==> src/rtl/bcd_stopwatch_ctrl_pkg.sv <==
// rtl/bcd_stopwatch_ctrl_pkg.sv - shared state encoding and BCD constants for the stopwatch controller
package bcd_stopwatch_ctrl_pkg;

    localparam int NIBBLE_W = 4;
    localparam logic [NIBBLE_W-1:0] BCD_MAX = 4'd9;

    typedef enum logic [1:0] {
        ST_IDLE   = 2'd0,
        ST_RUN    = 2'd1,
        ST_PAUSED = 2'd2,
        ST_DONE   = 2'd3
    } sw_state_e;

    // Non-decimal nibbles from the preset bus collapse to zero rather than counting through A..F.
    function automatic logic [NIBBLE_W-1:0] bcd_sanitise(input logic [NIBBLE_W-1:0] nib);
        return (nib > BCD_MAX) ? '0 : nib;
    endfunction

endpackage

==> src/rtl/bcd_stopwatch_ctrl_if.sv <==
// rtl/bcd_stopwatch_ctrl_if.sv - control/display bundle of the stopwatch controller; lap exists only with LAP_HOLD_EN
interface bcd_stopwatch_ctrl_if
    import bcd_stopwatch_ctrl_pkg::*;
#(
    parameter int DIGITS = 4
);
    logic                     start_stop;
    logic                     clear;
    logic                     load_en;
    logic [NIBBLE_W*DIGITS-1:0] load_value;
    logic [NIBBLE_W*DIGITS-1:0] bcd_out;
    logic                     running;
    logic                     tick;
    logic                     overflow;
`ifdef LAP_HOLD_EN
    logic                     lap;

    modport master (
        output start_stop, clear, load_en, load_value, lap,
        input  bcd_out, running, tick, overflow
    );
    modport slave (
        input  start_stop, clear, load_en, load_value, lap,
        output bcd_out, running, tick, overflow
    );
`else
    modport master (
        output start_stop, clear, load_en, load_value,
        input  bcd_out, running, tick, overflow
    );
    modport slave (
        input  start_stop, clear, load_en, load_value,
        output bcd_out, running, tick, overflow
    );
`endif
endinterface

==> src/rtl/bcd_stopwatch_ctrl_bcd_digit_cell.sv <==
// rtl/bcd_stopwatch_ctrl_bcd_digit_cell.sv - one mod-10 digit with clear, sanitised load, enable and carry-out
module bcd_digit_cell
    import bcd_stopwatch_ctrl_pkg::*;
(
    input  logic                clock,
    input  logic                reset_n,
    input  logic                clear,
    input  logic                load,
    input  logic [NIBBLE_W-1:0] load_digit,
    input  logic                enable,
    output logic [NIBBLE_W-1:0] digit,
    output logic                carry_out
);
    logic [NIBBLE_W-1:0] digit_q;
    logic [NIBBLE_W-1:0] digit_d;

    always_comb begin
        digit_d = digit_q;
        if (clear) begin
            digit_d = '0;
        end else if (load) begin
            digit_d = bcd_sanitise(load_digit);
        end else if (enable) begin
            digit_d = (digit_q == BCD_MAX) ? '0 : digit_q + 4'd1;
        end
    end

    always_ff @(posedge clock or negedge reset_n) begin
        if (!reset_n) begin
            digit_q <= '0;
        end else begin
            digit_q <= digit_d;
        end
    end

    assign digit     = digit_q;
    assign carry_out = (digit_q == BCD_MAX);
endmodule

==> src/rtl/bcd_stopwatch_ctrl.sv <==
// rtl/bcd_stopwatch_ctrl.sv - run/pause/clear sequencer, prescaler and digit carry chain; LAP_HOLD_EN adds a lap freeze
module bcd_stopwatch_ctrl
    import bcd_stopwatch_ctrl_pkg::*;
#(
    parameter int DIGITS      = 4,
    parameter int TICK_DIV    = 500000,
    parameter int STOP_AT_MAX = 0
) (
    input  logic                 clock,
    input  logic                 reset_n,
    bcd_stopwatch_ctrl_if.slave  bus
);
    localparam int W  = NIBBLE_W * DIGITS;
    localparam int PW = (TICK_DIV > 2) ? $clog2(TICK_DIV) : 1;
    localparam logic [PW-1:0] PRESC_LAST = PW'(TICK_DIV - 1);

    sw_state_e        state_q, state_d;
    logic [PW-1:0]    presc_q, presc_d;
    logic             running_q;

    logic [W-1:0]      digits;
    logic [DIGITS-1:0] carry;
    logic [DIGITS-1:0] digit_en;
    logic              carry_acc;
    logic              tick;
    logic              all_nine;
    logic              saturate;
    logic              load_ok;

    assign tick     = (state_q == ST_RUN) && (presc_q == PRESC_LAST);
    assign all_nine = &carry;
    assign saturate = (STOP_AT_MAX != 0) && all_nine;
    assign load_ok  = bus.load_en && !bus.clear
                   && ((state_q == ST_IDLE) || (state_q == ST_PAUSED));

    always_comb begin
        state_d = state_q;
        if (bus.clear) begin
            state_d = ST_IDLE;
        end else if (!load_ok) begin
            unique case (state_q)
                ST_IDLE:   if (bus.start_stop) state_d = ST_RUN;
                ST_RUN: begin
                    // Reaching the ceiling wins over a coincident pause so DONE is never skipped.
                    if (tick && saturate)     state_d = ST_DONE;
                    else if (bus.start_stop)  state_d = ST_PAUSED;
                end
                ST_PAUSED: if (bus.start_stop) state_d = ST_RUN;
                ST_DONE:   state_d = ST_DONE;
                default:   state_d = ST_IDLE;
            endcase
        end
    end

    // Prescaler only advances while staying in RUN; any entry or exit restarts it from zero.
    always_comb begin
        presc_d = '0;
        if ((state_q == ST_RUN) && (state_d == ST_RUN)) begin
            presc_d = (presc_q == PRESC_LAST) ? '0 : presc_q + PW'(1);
        end
    end

    always_ff @(posedge clock or negedge reset_n) begin
        if (!reset_n) begin
            state_q   <= ST_IDLE;
            presc_q   <= '0;
            running_q <= 1'b0;
        end else begin
            state_q   <= state_d;
            presc_q   <= presc_d;
            running_q <= (state_d == ST_RUN);
        end
    end

    always_comb begin
        carry_acc = tick && !saturate;
        digit_en  = '0;
        for (int i = 0; i < DIGITS; i++) begin
            digit_en[i] = carry_acc;
            carry_acc   = carry_acc && carry[i];
        end
    end

    for (genvar g = 0; g < DIGITS; g++) begin : g_digit
        bcd_digit_cell u_cell (
            .clock      (clock),
            .reset_n    (reset_n),
            .clear      (bus.clear),
            .load       (load_ok),
            .load_digit (bus.load_value[NIBBLE_W*g +: NIBBLE_W]),
            .enable     (digit_en[g]),
            .digit      (digits[NIBBLE_W*g +: NIBBLE_W]),
            .carry_out  (carry[g])
        );
    end

    assign bus.running  = running_q;
    assign bus.tick     = tick;
    assign bus.overflow = tick && all_nine;

`ifdef LAP_HOLD_EN
    logic         hold_q, hold_d;
    logic [W-1:0] disp_q, disp_d;

    always_comb begin
        hold_d = hold_q;
        disp_d = disp_q;
        if (bus.clear || (state_d != ST_RUN)) begin
            hold_d = 1'b0;
        end else if (bus.lap && (state_q == ST_RUN)) begin
            hold_d = !hold_q;
            if (!hold_q) disp_d = digits;
        end
    end

    always_ff @(posedge clock or negedge reset_n) begin
        if (!reset_n) begin
            hold_q <= 1'b0;
            disp_q <= '0;
        end else begin
            hold_q <= hold_d;
            disp_q <= disp_d;
        end
    end

    assign bus.bcd_out = hold_q ? disp_q : digits;
`else
    assign bus.bcd_out = digits;
`endif
endmodule

==> src/flat_wrapper.sv <==
// flat-port wrapper written by rule: the top's interface ports become plain ports
module bcd_stopwatch_ctrl_flat import bcd_stopwatch_ctrl_pkg::*;
#(
    parameter int DIGITS      = 4,
    parameter int TICK_DIV    = 500000,
    parameter int STOP_AT_MAX = 0
)
  (clock, reset_n, bus_start_stop, bus_clear, bus_load_en, bus_load_value, bus_bcd_out, bus_running, bus_tick, bus_overflow);
  bcd_stopwatch_ctrl_if #(.DIGITS(DIGITS)) bus_i ();
  input  logic clock;
  input  logic reset_n;
  input wire logic [$bits(bus_i.start_stop)-1:0] bus_start_stop;
  input wire logic [$bits(bus_i.clear)-1:0] bus_clear;
  input wire logic [$bits(bus_i.load_en)-1:0] bus_load_en;
  input wire logic [$bits(bus_i.load_value)-1:0] bus_load_value;
  output wire logic [$bits(bus_i.bcd_out)-1:0] bus_bcd_out;
  output wire logic [$bits(bus_i.running)-1:0] bus_running;
  output wire logic [$bits(bus_i.tick)-1:0] bus_tick;
  output wire logic [$bits(bus_i.overflow)-1:0] bus_overflow;
  assign bus_i.start_stop = bus_start_stop;
  assign bus_i.clear = bus_clear;
  assign bus_i.load_en = bus_load_en;
  assign bus_i.load_value = bus_load_value;
  assign bus_bcd_out = bus_i.bcd_out;
  assign bus_running = bus_i.running;
  assign bus_tick = bus_i.tick;
  assign bus_overflow = bus_i.overflow;
  bcd_stopwatch_ctrl #(.DIGITS(DIGITS), .TICK_DIV(TICK_DIV), .STOP_AT_MAX(STOP_AT_MAX)) u_core (.clock(clock), .reset_n(reset_n), .bus(bus_i));
endmodule
==> config.mk <==
export PLATFORM = asap7
export DESIGN_NAME = bcd_stopwatch_ctrl_flat
export DESIGN_NICKNAME = d
export VERILOG_FILES = /design/src/rtl/bcd_stopwatch_ctrl_pkg.sv /design/src/rtl/bcd_stopwatch_ctrl_if.sv /design/src/rtl/bcd_stopwatch_ctrl_bcd_digit_cell.sv /design/src/rtl/bcd_stopwatch_ctrl.sv /design/src/flat_wrapper.sv
export SDC_FILE = /design/constraint.sdc
export NUM_CORES = 1
export LEC_CHECK = 0
export ABC_AREA = 1
export BUFFER_PORTS_ARGS = -buffer_cell BUFx2_ASAP7_75t_R
export CORE_UTILIZATION = 45
export CORNER = TC
export DETAILED_ROUTE_END_ITERATION = 16
export PLACE_DENSITY = 0.66
export SYNTH_ARGS = -nofsm -noshare
export SYNTH_HDL_FRONTEND = slang
export SYNTH_HIERARCHICAL = 1
export SYNTH_MINIMUM_KEEP_SIZE = 0
export SYNTH_SLANG_ARGS = --single-unit
export TNS_END_PERCENT = 10
==> constraint.sdc <==
# times in ps, capacitances in fF
create_clock -name clock -period 465 [get_ports clock]
set_input_delay 139.5 -clock clock [delete_from_list [all_inputs] [get_ports clock]]
set_output_delay 139.5 -clock clock [all_outputs]
set_load 10 [all_outputs]
==> results of run 1 <==
==> per-layer routing <==
layer,part of all wire [%],GRT usage [%],vias to the layer above,wire [um]
M2,43,15.5,1598,309
M4,4.7,1.90,30,34
M7,0,0,-,0
M6,0,0,0,0
M1,-,-,1179,-
M5,3.9,2.36,0,28
M3,48,13.0,85,350
==> report_power, final <==
part	internal (mW)	leakage, nW	switching, mW	total [mW]
Combinational	0.0177	35.4	0.0338	0.0515
Sequential	0.0577	5.44	0.00426	0.0619
Clock	0.0292	0.955	0.0331	0.0623
Total	0.105	41.8	0.0711	0.176
==> what timing repair did <==
item | 4_1_cts | 5_1_grt
resized for setup | 2 | 0
setup buffers | 5 | 7
endpoints found under the setup margin | 1 | 1
pin swaps | 1 | 1
==> worst max-delay path: cells and delay by family (launching register included) <==
kind                   cells  cell delay, ps
buffers and inverters      1              30
and+or+nand+nor            7             147
DFF                        1              74
==> how the worst max path moves through the flow <==
stage,slack (ps),start,cells after the start,to
floorplan,53,u_core/g_digit[0].u_cell/digit[0],9,bus_overflow
global placement,57,u_core/presc_q[14],9,bus_overflow
detailed placement,54,u_core/presc_q[0],8,bus_overflow
CTS,4,u_core/presc_q[7],9,bus_overflow
global route,2,u_core/presc_q[0],8,bus_overflow
finish,18,u_core/presc_q[0],8,bus_overflow
==> cell usage in the layout (no fill, tap or decap), types with 2 or more instances in the layout <==
| cell type | netlist | final |
|---|---|---|
| AOI21x1 | 6 | 6 |
| NAND2x1 | 37 | 37 |
| INVx4 | 4 | 4 |
| NOR3x1 | 5 | 5 |
| OAI21x1 | 35 | 35 |
| INVx11 | 3 | 3 |
| INVx1 | 44 | 44 |
| INVx5 | 4 | 4 |
| NOR2x2 | 12 | 12 |
| NAND3x1 | 3 | 2 |
| INVx2 | 9 | 9 |
| AO21x1 | 13 | 13 |
| BUFx2 | 1 | 44 |
| TIEHIx1 | 5 | 38 |
| AND2x2 | 21 | 21 |
| AO21x2 | 6 | 6 |
| DFFASRHQNx1 | 38 | 38 |
| XOR2x2 | 4 | 4 |
| BUFx3 | 0 | 15 |
| NOR2x1 | 30 | 30 |
| AND3x4 | 4 | 4 |
| OA21x2 | 7 | 7 |
| AND3x1 | 15 | 15 |
| OR3x1 | 2 | 2 |
| NAND2x2 | 15 | 15 |
| INVx3 | 2 | 2 |
| AOI22x1 | 3 | 3 |
==> synth_stat cells (7+ instances only) <==
library cell | number | area share, %
AND2x2 | 21 | 4.3
AND3x1 | 15 | 3.1
AO21x1 | 13 | 2.7
DFFASRHQNx1 | 38 | 34
INVx1 | 44 | 4.5
INVx2 | 9 | 1.2
NAND2x1 | 37 | 7.6
NAND2x2 | 15 | 5.1
NOR2x1 | 30 | 6.1
NOR2x2 | 12 | 4.1
OA21x2 | 7 | 1.7
OAI21x1 | 35 | 9.5
==> stage by stage <==
stage                     instances  util (%)  setup slack [ps]  power, mW  instance area (um^2)
after floorplan                 366         -              53.2      0.104                  44.3
after global placement          476      53.6              57.1      0.115                  49.3
after detailed placement        476      53.6              54.1      0.115                  49.3
after CTS                       489      55.2              4.45      0.177                  50.7
after global routing            496      55.8              2.25      0.182                  51.3
final                           496      55.8              17.6      0.176                  51.3
==> cell type report <==
class	instances	share of cell area, %
multi-input combinational	222	47.2
sequential	38	28.1
timing repair buffer	53	7.96
inverter	67	7.93
tap	70	3.98
tie	38	3.24
clock buffer	8	1.59
==> cells by family (layout without fill, tap and decap cells) <==
logic type      count (synthesis)  count (layout)
simple gates                  146             146
compound gates                 71              71
other cells                     5              38
xor+xnor                        5               5
buf+inv                        68             128
flops                          38              38
==> registers in the layout (all words and copies together) (netlist names) <==
register / cells
u_core/bus.running: 1
u_core/g_digit.u_cell/digit: 16
u_core/presc_q: 19
u_core/state_q: 2
==> reports/qor.csv, run 1 <==
metric,value,unit
crit path capture type,output port,
die height,11.8,um
core area,91.9,um^2
die area,138,um^2
simple-gate share of the synthesized area,36.0,%
CTS tree,done,
number of CTS-inserted buffers,5,
Crit-path slowest cell,DFFASRHQNx1,
post-synthesis register bit count,38,
CP max FO,3,
hold endpoint,u_core/presc_q[13],
Fillers,570,
Crit Reg-Reg Endpoint,u_core/g_digit[3].u_cell/digit[2],
worst hold path depth,2,
ANT cells,0,
adder-cell area share of the yosys netlist,0,%
register-to-register setup slack,140,ps
Starting Density,46.6,%
R2R depth,11,
register area share after synthesis,33.6,%
first-pass GRT wire length,1220,um
critical path arrival,308,ps
R2R Path Start,u_core/presc_q[0],
Overflow after GRT,0,
Final ANT Viol Nets,0,
largest net degree at the start of global routing,39,
gate count of the mapped netlist,333,
DR iter-0 viols,50,
period utilisation layout,96.2,%
Vias/cell,5.83,
Netlist cell types,31,
Clock Latency Late Sink,54,ps
nets@finish,446,
Leakage,41.8,nW
# hold bufs at CTS,0,
CTS Root Cell,BUFx2,
setup TNS,0,ps
drt first pass iters,3,
Final Hold Vio Count,0,
Max Cap Viol,0,
total number of vias,2892,
setup repair after global routing missed its margin,no,
worst hold slack,69.4,ps
top_reg_cell synth,DFFASRHQNx1,
asr flop ratio synth,100,%
Required @ worst endpoint,326,ps
Die X,11.8,um
IO buf count,39,
Critical Path Source Type,register,
Critical Path Max Stage Delay,74,ps
status,"finished, final reports clean",
P&R area growth vs syn,19.7,%
clock buffer depth,2,
hold crit path type,reg2reg,
vias in the first global route,2723,
XOR/XNOR share of the synthesized area,1.87,%
area of the multi-input gates,24.2,um^2
Compound-Gate Fraction of Synth Area,18.3,%
Yosys Warn Count,37,
Worst slew margin,44.9,%
main combinational cell family by area after synthesis,simple AND/OR/NAND/NOR gates,
Slew @ Worst Pin,176,ps
fin crit period,447,ps
gp weighted congestion,0.540,
Setup Crit Path Kind,reg2out,
All-Layer GR Usage,6.70,%
I/O pin total,40,
layout cell share with drive strength beyond 1,36.6,%
Slew Limit Fails,0,
pwr dens,3430,nW/um^2
htree depth,2,
Syn Area/Cell,0.129,um^2
Peak VDD IR,1480,uV
final setup fails,0,
clk sinks,38,
"Reg clk slew, reported paths",37,ps
DR WL/cell,1.46,um
critical path's most frequent cell,NOR2x2,
Mapped Area,42.8,um^2
CP cell instances,NOR2x2 -> NAND2x2 -> NOR2x2 -> NAND3x2 -> NOR3x1 -> NAND3x1 -> NOR2x1 -> BUFx3,
hpwl dp,550,um
drt total wl,722,um
Seq. cell area,14.4,um^2
skew final,5.78,ps
drt drc,0,
row count,35,
critical hold path startpoint,u_core/presc_q[13],
Max Clk Rate,2.24,GHz
No activity file was read; power rests on OpenSTA's default activity.
==> inputs of run 2 (changes only) <==
--- a/config.mk
+++ b/config.mk
@@ -6,11 +6,11 @@
 export NUM_CORES = 1
 export LEC_CHECK = 0
 export ABC_AREA = 1
-export BUFFER_PORTS_ARGS = -buffer_cell BUFx2_ASAP7_75t_R
+export CORE_MARGIN = 1.2
 export CORE_UTILIZATION = 45
 export CORNER = TC
 export DETAILED_ROUTE_END_ITERATION = 16
-export PLACE_DENSITY = 0.66
+export DONT_BUFFER_PORTS = 1
 export SYNTH_ARGS = -nofsm -noshare
 export SYNTH_HDL_FRONTEND = slang
 export SYNTH_HIERARCHICAL = 1
==> run 2 against run 1 <==
Net effect:
- first-iteration DRC count shrank 28%
- global-route usage shrank 0.55 points
- hold slack lost 14 ps
- setup slack lost 4.7 ps
- largest cell class unchanged
==> reports/qor.csv, run 2 (synthesis gave the netlist of run 1 again) <==
metric,value,unit,change
fin crit period,452,ps,+4.71 ps
Setup Crit Path Kind,reg2out,,
R2R depth,11,,unchanged
first-pass GRT wire length,1220,um,+0.16%
setup repair after global routing missed its margin,no,,
"Buf+Inv Stages, Crit Path",0,,-1
Placed Instances,438,,-8.0%
largest net degree at the start of global routing,39,,unchanged
Sw Share,39.5,%,-1.0 points
Leakage,38.4,nW,-8.1%
most common library cell in the layout ignoring fill and taps,INVx1,,
drt total wl,723,um,+0.14%
critical path depth,7,,-1
Crit-path slowest cell,DFFASRHQNx1,,
hpwl dp,558,um,+1.5%
vias in the first global route,2648,,-2.8%
layout cell share with drive strength beyond 1,31.1,%,-5.5 points
CP Launch Point,u_core/presc_q[10],,
cell internal pwr,0.102,mW,-2.9%
placed inst area,46.5,um^2,-5.6%
Crit Reg-Reg Endpoint,u_core/g_digit[2].u_cell/digit[2],,
CP endpoint,bus_overflow,,
clk sinks,38,,unchanged
Overflow after GRT,0,,unchanged
R2R Path Start,u_core/presc_q[2],,
nets@finish,409,,-8.3%
M2 wire length,294,um,-4.9%
Final Hold Vio Count,0,,unchanged
P&R area growth vs syn,13.6,%,
register-to-register setup slack,87,ps,-53 ps
drt first pass iters,3,,unchanged
All-Layer GR Usage,6.15,%,-0.55 points
status,"finished, final reports clean",,
Worst slew margin,61.0,%,+16 points
CTS Root Cell,BUFx2,,
clock power share,36.8,%,+1.3 points
Final Instance Area,48.7,um^2,-5.1%
M3 wire length,341,um,-2.6%
sw power,0.0662,mW,-6.9%
critical path arrival,313,ps,+5 ps
DR WL/cell,1.58,um,+8.2%
pwr dens,3450,nW/um^2,+0.61%
Final ANT Viol Nets,0,,unchanged
Die X,12.2,um,+3.4%
crit path capture type,output port,,
Slew Limit Fails,0,,unchanged
gp weighted congestion,0.545,,+1.0%
total number of vias,2756,,-4.7%
core area,91.3,um^2,-0.56%
Clock Latency Late Sink,53,ps,about the same
Vias/cell,6.00,,+3.0%
Max Clk Rate,2.21,GHz,-1.0%
"delay-heaviest family, CP",simple AND/OR/NAND/NOR gates,,
Finished Core Util,53.3,%,-2.5 points
die area,148,um^2,+6.9%
clock buffer depth,2,,unchanged
CTS tree,done,,
IO buf count,0,,-100%
Slew @ Worst Pin,125,ps,-51.5 ps
Max Cap Viol,0,,unchanged
power share of the combinational group,26.4,%,-2.9 points
setup TNS,0,ps,unchanged
routed wl M4,56,um,+65%
Flop pwr share,36.8,%,+1.6 points
Largest Register,u_core/presc_q,,
Peak VDD IR,1190,uV,-20%
Critical Path Source Type,register,,
# hold bufs at CTS,0,,unchanged
period utilisation layout,97.2,%,+1.0 points
DR iter-0 viols,36,,-28%
htree depth,2,,unchanged
"commonest non-fill, non-tap cells in the layout","43 x INVx1, 38 x DFFASRHQNx1, 38 x TIEHIx1",,
Starting Density,46.9,%,+0.26 points
final setup fails,0,,unchanged
"Reg clk slew, reported paths",36,ps,about the same
Highest Signal Layer,M5,,
ANT cells,0,,unchanged
Required @ worst endpoint,326,ps,about the same
die height,12.2,um,+3.4%
CP max FO,4,,+1
skew final,4.77,ps,-1.02 ps
max FFs per register,19,,unchanged
CP cell instances,AND2x2 -> NAND2x1 -> NOR2x1 -> NAND3x2 -> NOR3x1 -> NAND3x1 -> NOR2x2,,
drt drc,0,,unchanged
Critical Path Max Stage Delay,81,ps,+6 ps
row count,35,,unchanged
Fillers,511,,-10%
Non-Filler Instances,459,,-7.5%
I/O pin total,40,,unchanged
number of CTS-inserted buffers,5,,unchanged
hold crit path type,in2async,,
## run 2: cell types whose count changed in the layout (fill, tap and decap cells not counted), sizes merged
cell	delta
BUF	-37
## run 2: stage by stage
stage	power, mW	hold WS [ps]	setup slack [ps]
3_5_place_dp	0.107	70.8	55.1
5_1_grt	0.174	50.7	0.244
4_1_cts	0.168	54.4	2.23
6_report	0.168	55.7	12.9
3_3_place_gp	0.107	70.0	60.4
2_1_floorplan	0.104	67.2	53.2
## run 2: layout make-up
cell class              instances  area (um^2)  area share (%)
multi-input cells             222         24.3            49.9
well taps                      70         2.04            4.19
flip-flops and latches         38         14.4            29.6
inverters                      67         4.08            8.39
tie cells                      38         1.66            3.42
clock buffers                   8        0.816            1.68
repair buffers                 16         1.40            2.88
## run 2: worst min path at each step
stage | start | endpoint | cells after the start
floorplan | u_core/presc_q[13] | u_core/presc_q[13] | 2
global placement | u_core/presc_q[13] | u_core/presc_q[13] | 2
detailed placement | u_core/presc_q[13] | u_core/presc_q[13] | 2
CTS | reset_n | u_core/g_digit[0].u_cell/digit[3] | 0
global route | reset_n | u_core/presc_q[7] | 0
finish | reset_n | u_core/presc_q[16] | 0
## run 2: per-layer routing
metal,vias up,track usage [%]
M2,1526,13.7
M4,25,2.49
M1,1105,-
M7,-,0
M6,0,0
M5,0,1.85
M3,100,12.1
## run 2: what timing repair did
item	in CTS	in global routing
setup endpoints to repair	1	1
gates resized for setup	1	2
setup buffers	3	10
pin swaps	0	4
## run 2: power by group through the flow
| stage | Sequential [mW] | Combinational, mW | Clock (mW) |
|---|---|---|---|
| after CTS | 0.0621 | 0.0432 | 0.0626 |
| after global routing | 0.0620 | 0.0465 | 0.0656 |
| after global placement | 0.0644 | 0.0423 | 0 |
| after detailed placement | 0.0645 | 0.0425 | 0 |
| final | 0.0618 | 0.0443 | 0.0617 |
| after floorplan | 0.0641 | 0.0396 | 0 |
==> inputs of run 3 (changes only) <==
--- a/config.mk
+++ b/config.mk
@@ -5,7 +5,6 @@
 export SDC_FILE = /design/constraint.sdc
 export NUM_CORES = 1
 export LEC_CHECK = 0
-export ABC_AREA = 1
 export CORE_MARGIN = 1.2
 export CORE_UTILIZATION = 45
 export CORNER = TC
==> constraint.sdc (replaced) <==
# times in ps, capacitances in fF
create_clock -name clock -period 430 [get_ports clock]
set_input_delay 129 -clock clock [delete_from_list [all_inputs] [get_ports clock]]
set_output_delay 129 -clock clock [all_outputs]
set_load 10 [all_outputs]
==> run 3 against run 2 <==
Net effect:
- the flow now finishes with violations (negative setup slack)
- via count fell by 0.76%
- global-route usage rose by 0.49 points
- cell count fell by 14%
- combinational power fell by 43%
- die area fell by 11%
- sequential share of layout area rose by 4.9 points
- critical path depth fell by 3
- setup slack got worse by 26 ps
- largest power group unchanged
==> reports/qor.csv, run 3 <==
metric,value,unit,change
Clock Latency Late Sink,52,ps,about the same
most frequent cell after synthesis,DFFASRHQNx1,,
layout cell share with drive strength beyond 1,29.3,%,-1.8 points
P&R area growth vs syn,12.6,%,
drt total wl,718,um,-0.69%
CP Launch Point,u_core/presc_q[1],,
Yosys Warn Count,37,,unchanged
Final WS setup,-13.2,ps,-26.1 ps
Syn Area/Cell,0.133,um^2,+3.6%
core area,80.4,um^2,-12%
# hold bufs at CTS,0,,unchanged
crit path capture type,output port,,
Slew @ Worst Pin,106,ps,-18.4 ps
total power draw,0.137,mW,-18%
CTS Root Cell,BUFx2,,
largest net degree at the start of global routing,39,,unchanged
Mapped Area,37.0,um^2,-14%
drt first pass iters,3,,unchanged
DR iter-0 viols,46,,+28%
Leakage,31.6,nW,-18%
"top cells by area, synth","DFFASRHQNx1 39%, AND3x1 5.7%, OA21x2 5.2%, AO21x1 5.0%, OR3x1 4.3%",,
status,"finished, violations left",,
Starting Density,46.1,%,-0.81 points
"area leader, netlist",DFFASRHQNx1,,
top_reg_cell synth,DFFASRHQNx1,,
I/O pin total,40,,unchanged
All-Layer GR Usage,6.64,%,+0.49 points
ANT cells,0,,unchanged
drt drc,0,,unchanged
Slew Limit Fails,0,,unchanged
asr flop ratio synth,100,%,unchanged
die area,132,um^2,-11%
Peak VDD IR,1130,uV,-5.2%
Place WS,32.8,ps,-22.3 ps
DR WL/cell,1.82,um,+16%
Final Hold Vio Count,0,,unchanged
CP max FO,5,,+1
Max Clk Rate,2.26,GHz,
Critical Path Source Type,register,,
htree depth,2,,unchanged
worst hold slack,47.9,ps,-7.81 ps
number of CTS-inserted buffers,5,,unchanged
Netlist cell types,35,,+13%
critical path arrival,314,ps,+2 ps
clock buffer depth,2,,unchanged
total number of vias,2735,,-0.76%
"Reg clk slew, reported paths",32,ps,-4 ps
Die X,11.5,um,-5.6%
clk sinks,38,,unchanged
post-synthesis register bit count,38,,unchanged
Worst slew margin,66.8,%,+5.7 points
die height,11.5,um,-5.6%
Setup Crit Path Kind,reg2out,,
Post-CTS Resized,0,,-1
fin crit period,443,ps,
Overflow after GRT,0,,unchanged
hpwl dp,526,um,-5.7%
Final ANT Viol Nets,0,,unchanged
area share of the leading cell type in the synthesized netlist,38.9,%,+5.3 points
CTS tree,done,,
Vias/cell,6.94,,+16%
vias in the first global route,2586,,-2.3%
"commonest non-fill, non-tap cells in the layout","38 x DFFASRHQNx1, 38 x TIEHIx1, 34 x INVx1",,
R2R Path Start,u_core/presc_q[1],,
max FFs per register,19,,unchanged
Fillers,444,,-13%
first-pass GRT wire length,1180,um,-3.4%
hold crit path type,in2async,,
failing checks,negative setup slack,,
setup TNS,-13.2,ps,-13.2 ps
nets@finish,349,,-15%
Required @ worst endpoint,301,ps,-25 ps
period utilisation layout,103,%,
pwr dens,3290,nW/um^2,-4.5%
gp weighted congestion,0.534,,-2.1%
gate count of the mapped netlist,278,,-17%
Synth top cells by count,"38 x DFFASRHQNx1, 34 x INVx1, 24 x AND3x1",,
setup repair after global routing missed its margin,yes,,
IO buf count,0,,unchanged
skew final,4.19,ps,-0.575 ps
Finished Core Util,51.9,%,-1.4 points
Max Cap Viol,0,,unchanged
Largest Register,u_core/presc_q,,
row count,33,,-5.7%
final setup fails,1,,+1
register area share after synthesis,38.9,%,+5.3 points
-- run 3: changes by cell type in the layout (fill, tap and decap cells not counted), sizes merged, moves of 5 or more --
cell	delta
OR2	+5
AND2	-11
OA21	+12
OAI21	-28
NOR2	-39
OR3	+16
OR4	+12
AND3	+6
INV	-19
OR5	+5
AND4	+9
NAND2	-38
-- run 3: cell type report --
| cell class | count | area [um^2] | area share [%] |
|---|---|---|---|
| Clock buffer | 7 | 0.510 | 1.22 |
| Inverter | 48 | 2.57 | 6.15 |
| Multi-Input combinational cell | 182 | 19.3 | 46.3 |
| Sequential cell | 38 | 14.4 | 34.5 |
| Tap cell | 66 | 1.92 | 4.61 |
| Tie cell | 38 | 1.66 | 3.98 |
| Timing Repair Buffer | 15 | 1.31 | 3.15 |
-- run 3: worst paths after layout --
kind / to / slack (ps) / depth (start not counted)
setup / recovery: bus_overflow / -13 / 4
hold / removal: u_core/g_digit[0].u_cell/digit[1] / 48 / 0
setup reg to reg: u_core/g_digit[2].u_cell/digit[2] / 64 / 8
hold reg to reg: u_core/presc_q[6] / 76 / 2
max in group asynchronous: u_core/presc_q[13] / 365 / 0
min in group clock: u_core/g_digit[3].u_cell/digit[3] / 63 / 1
-- run 3: metal layers --
| metal | GRT usage (%) | wire, um |
|---|---|---|
| M2 | 13.7 | 256 |
| M3 | 13.7 | 353 |
| M4 | 2.96 | 79 |
| M5 | 1.98 | 28 |
| M6 | 0 | 0 |
| M7 | 0 | 0 |
-- run 3: cells by family (layout without fill, tap and decap cells) --
family,after synthesis,count (layout),share of synthesized area (%)
AO/OA/AOI/OAI,67,67,20.4
XOR/XNOR,8,8,3.46
buffers and inverters,53,70,8.31
flip-flops,38,38,38.9
other,5,38,0.591
AND/OR/NAND/NOR,107,107,28.3
-- run 3: metrics by stage --
stage,cell area [um^2],cells
after floorplan,38.5,311
after global placement,40.3,377
after detailed placement,40.3,377
after CTS,41.4,390
after global routing,41.7,394
final,41.7,394
-- run 3: worst max-delay path: stages (launching register included) --
cell and delay, ps:
DFFASRHQNx1 66, OR5x1 53, OR5x2 63, NOR3x2 22
AND5x2 56
-- run 3: report_power, final --
group	internal, mW	leakage [nW]	switching (mW)
clock	0.0164	0.477	0.0318
combinational	0.00826	25.7	0.0169
sequential	0.0608	5.42	0.00317
total	0.0855	31.6	0.0518
-- run 3: repair_timing --
| item | in CTS | in global routing |
|---|---|---|
| pin swaps | 2 | 0 |
| setup buffers | 6 | 4 |
| endpoints found under the hold margin | 0 | 0 |
| setup endpoints to repair | 2 | 2 |
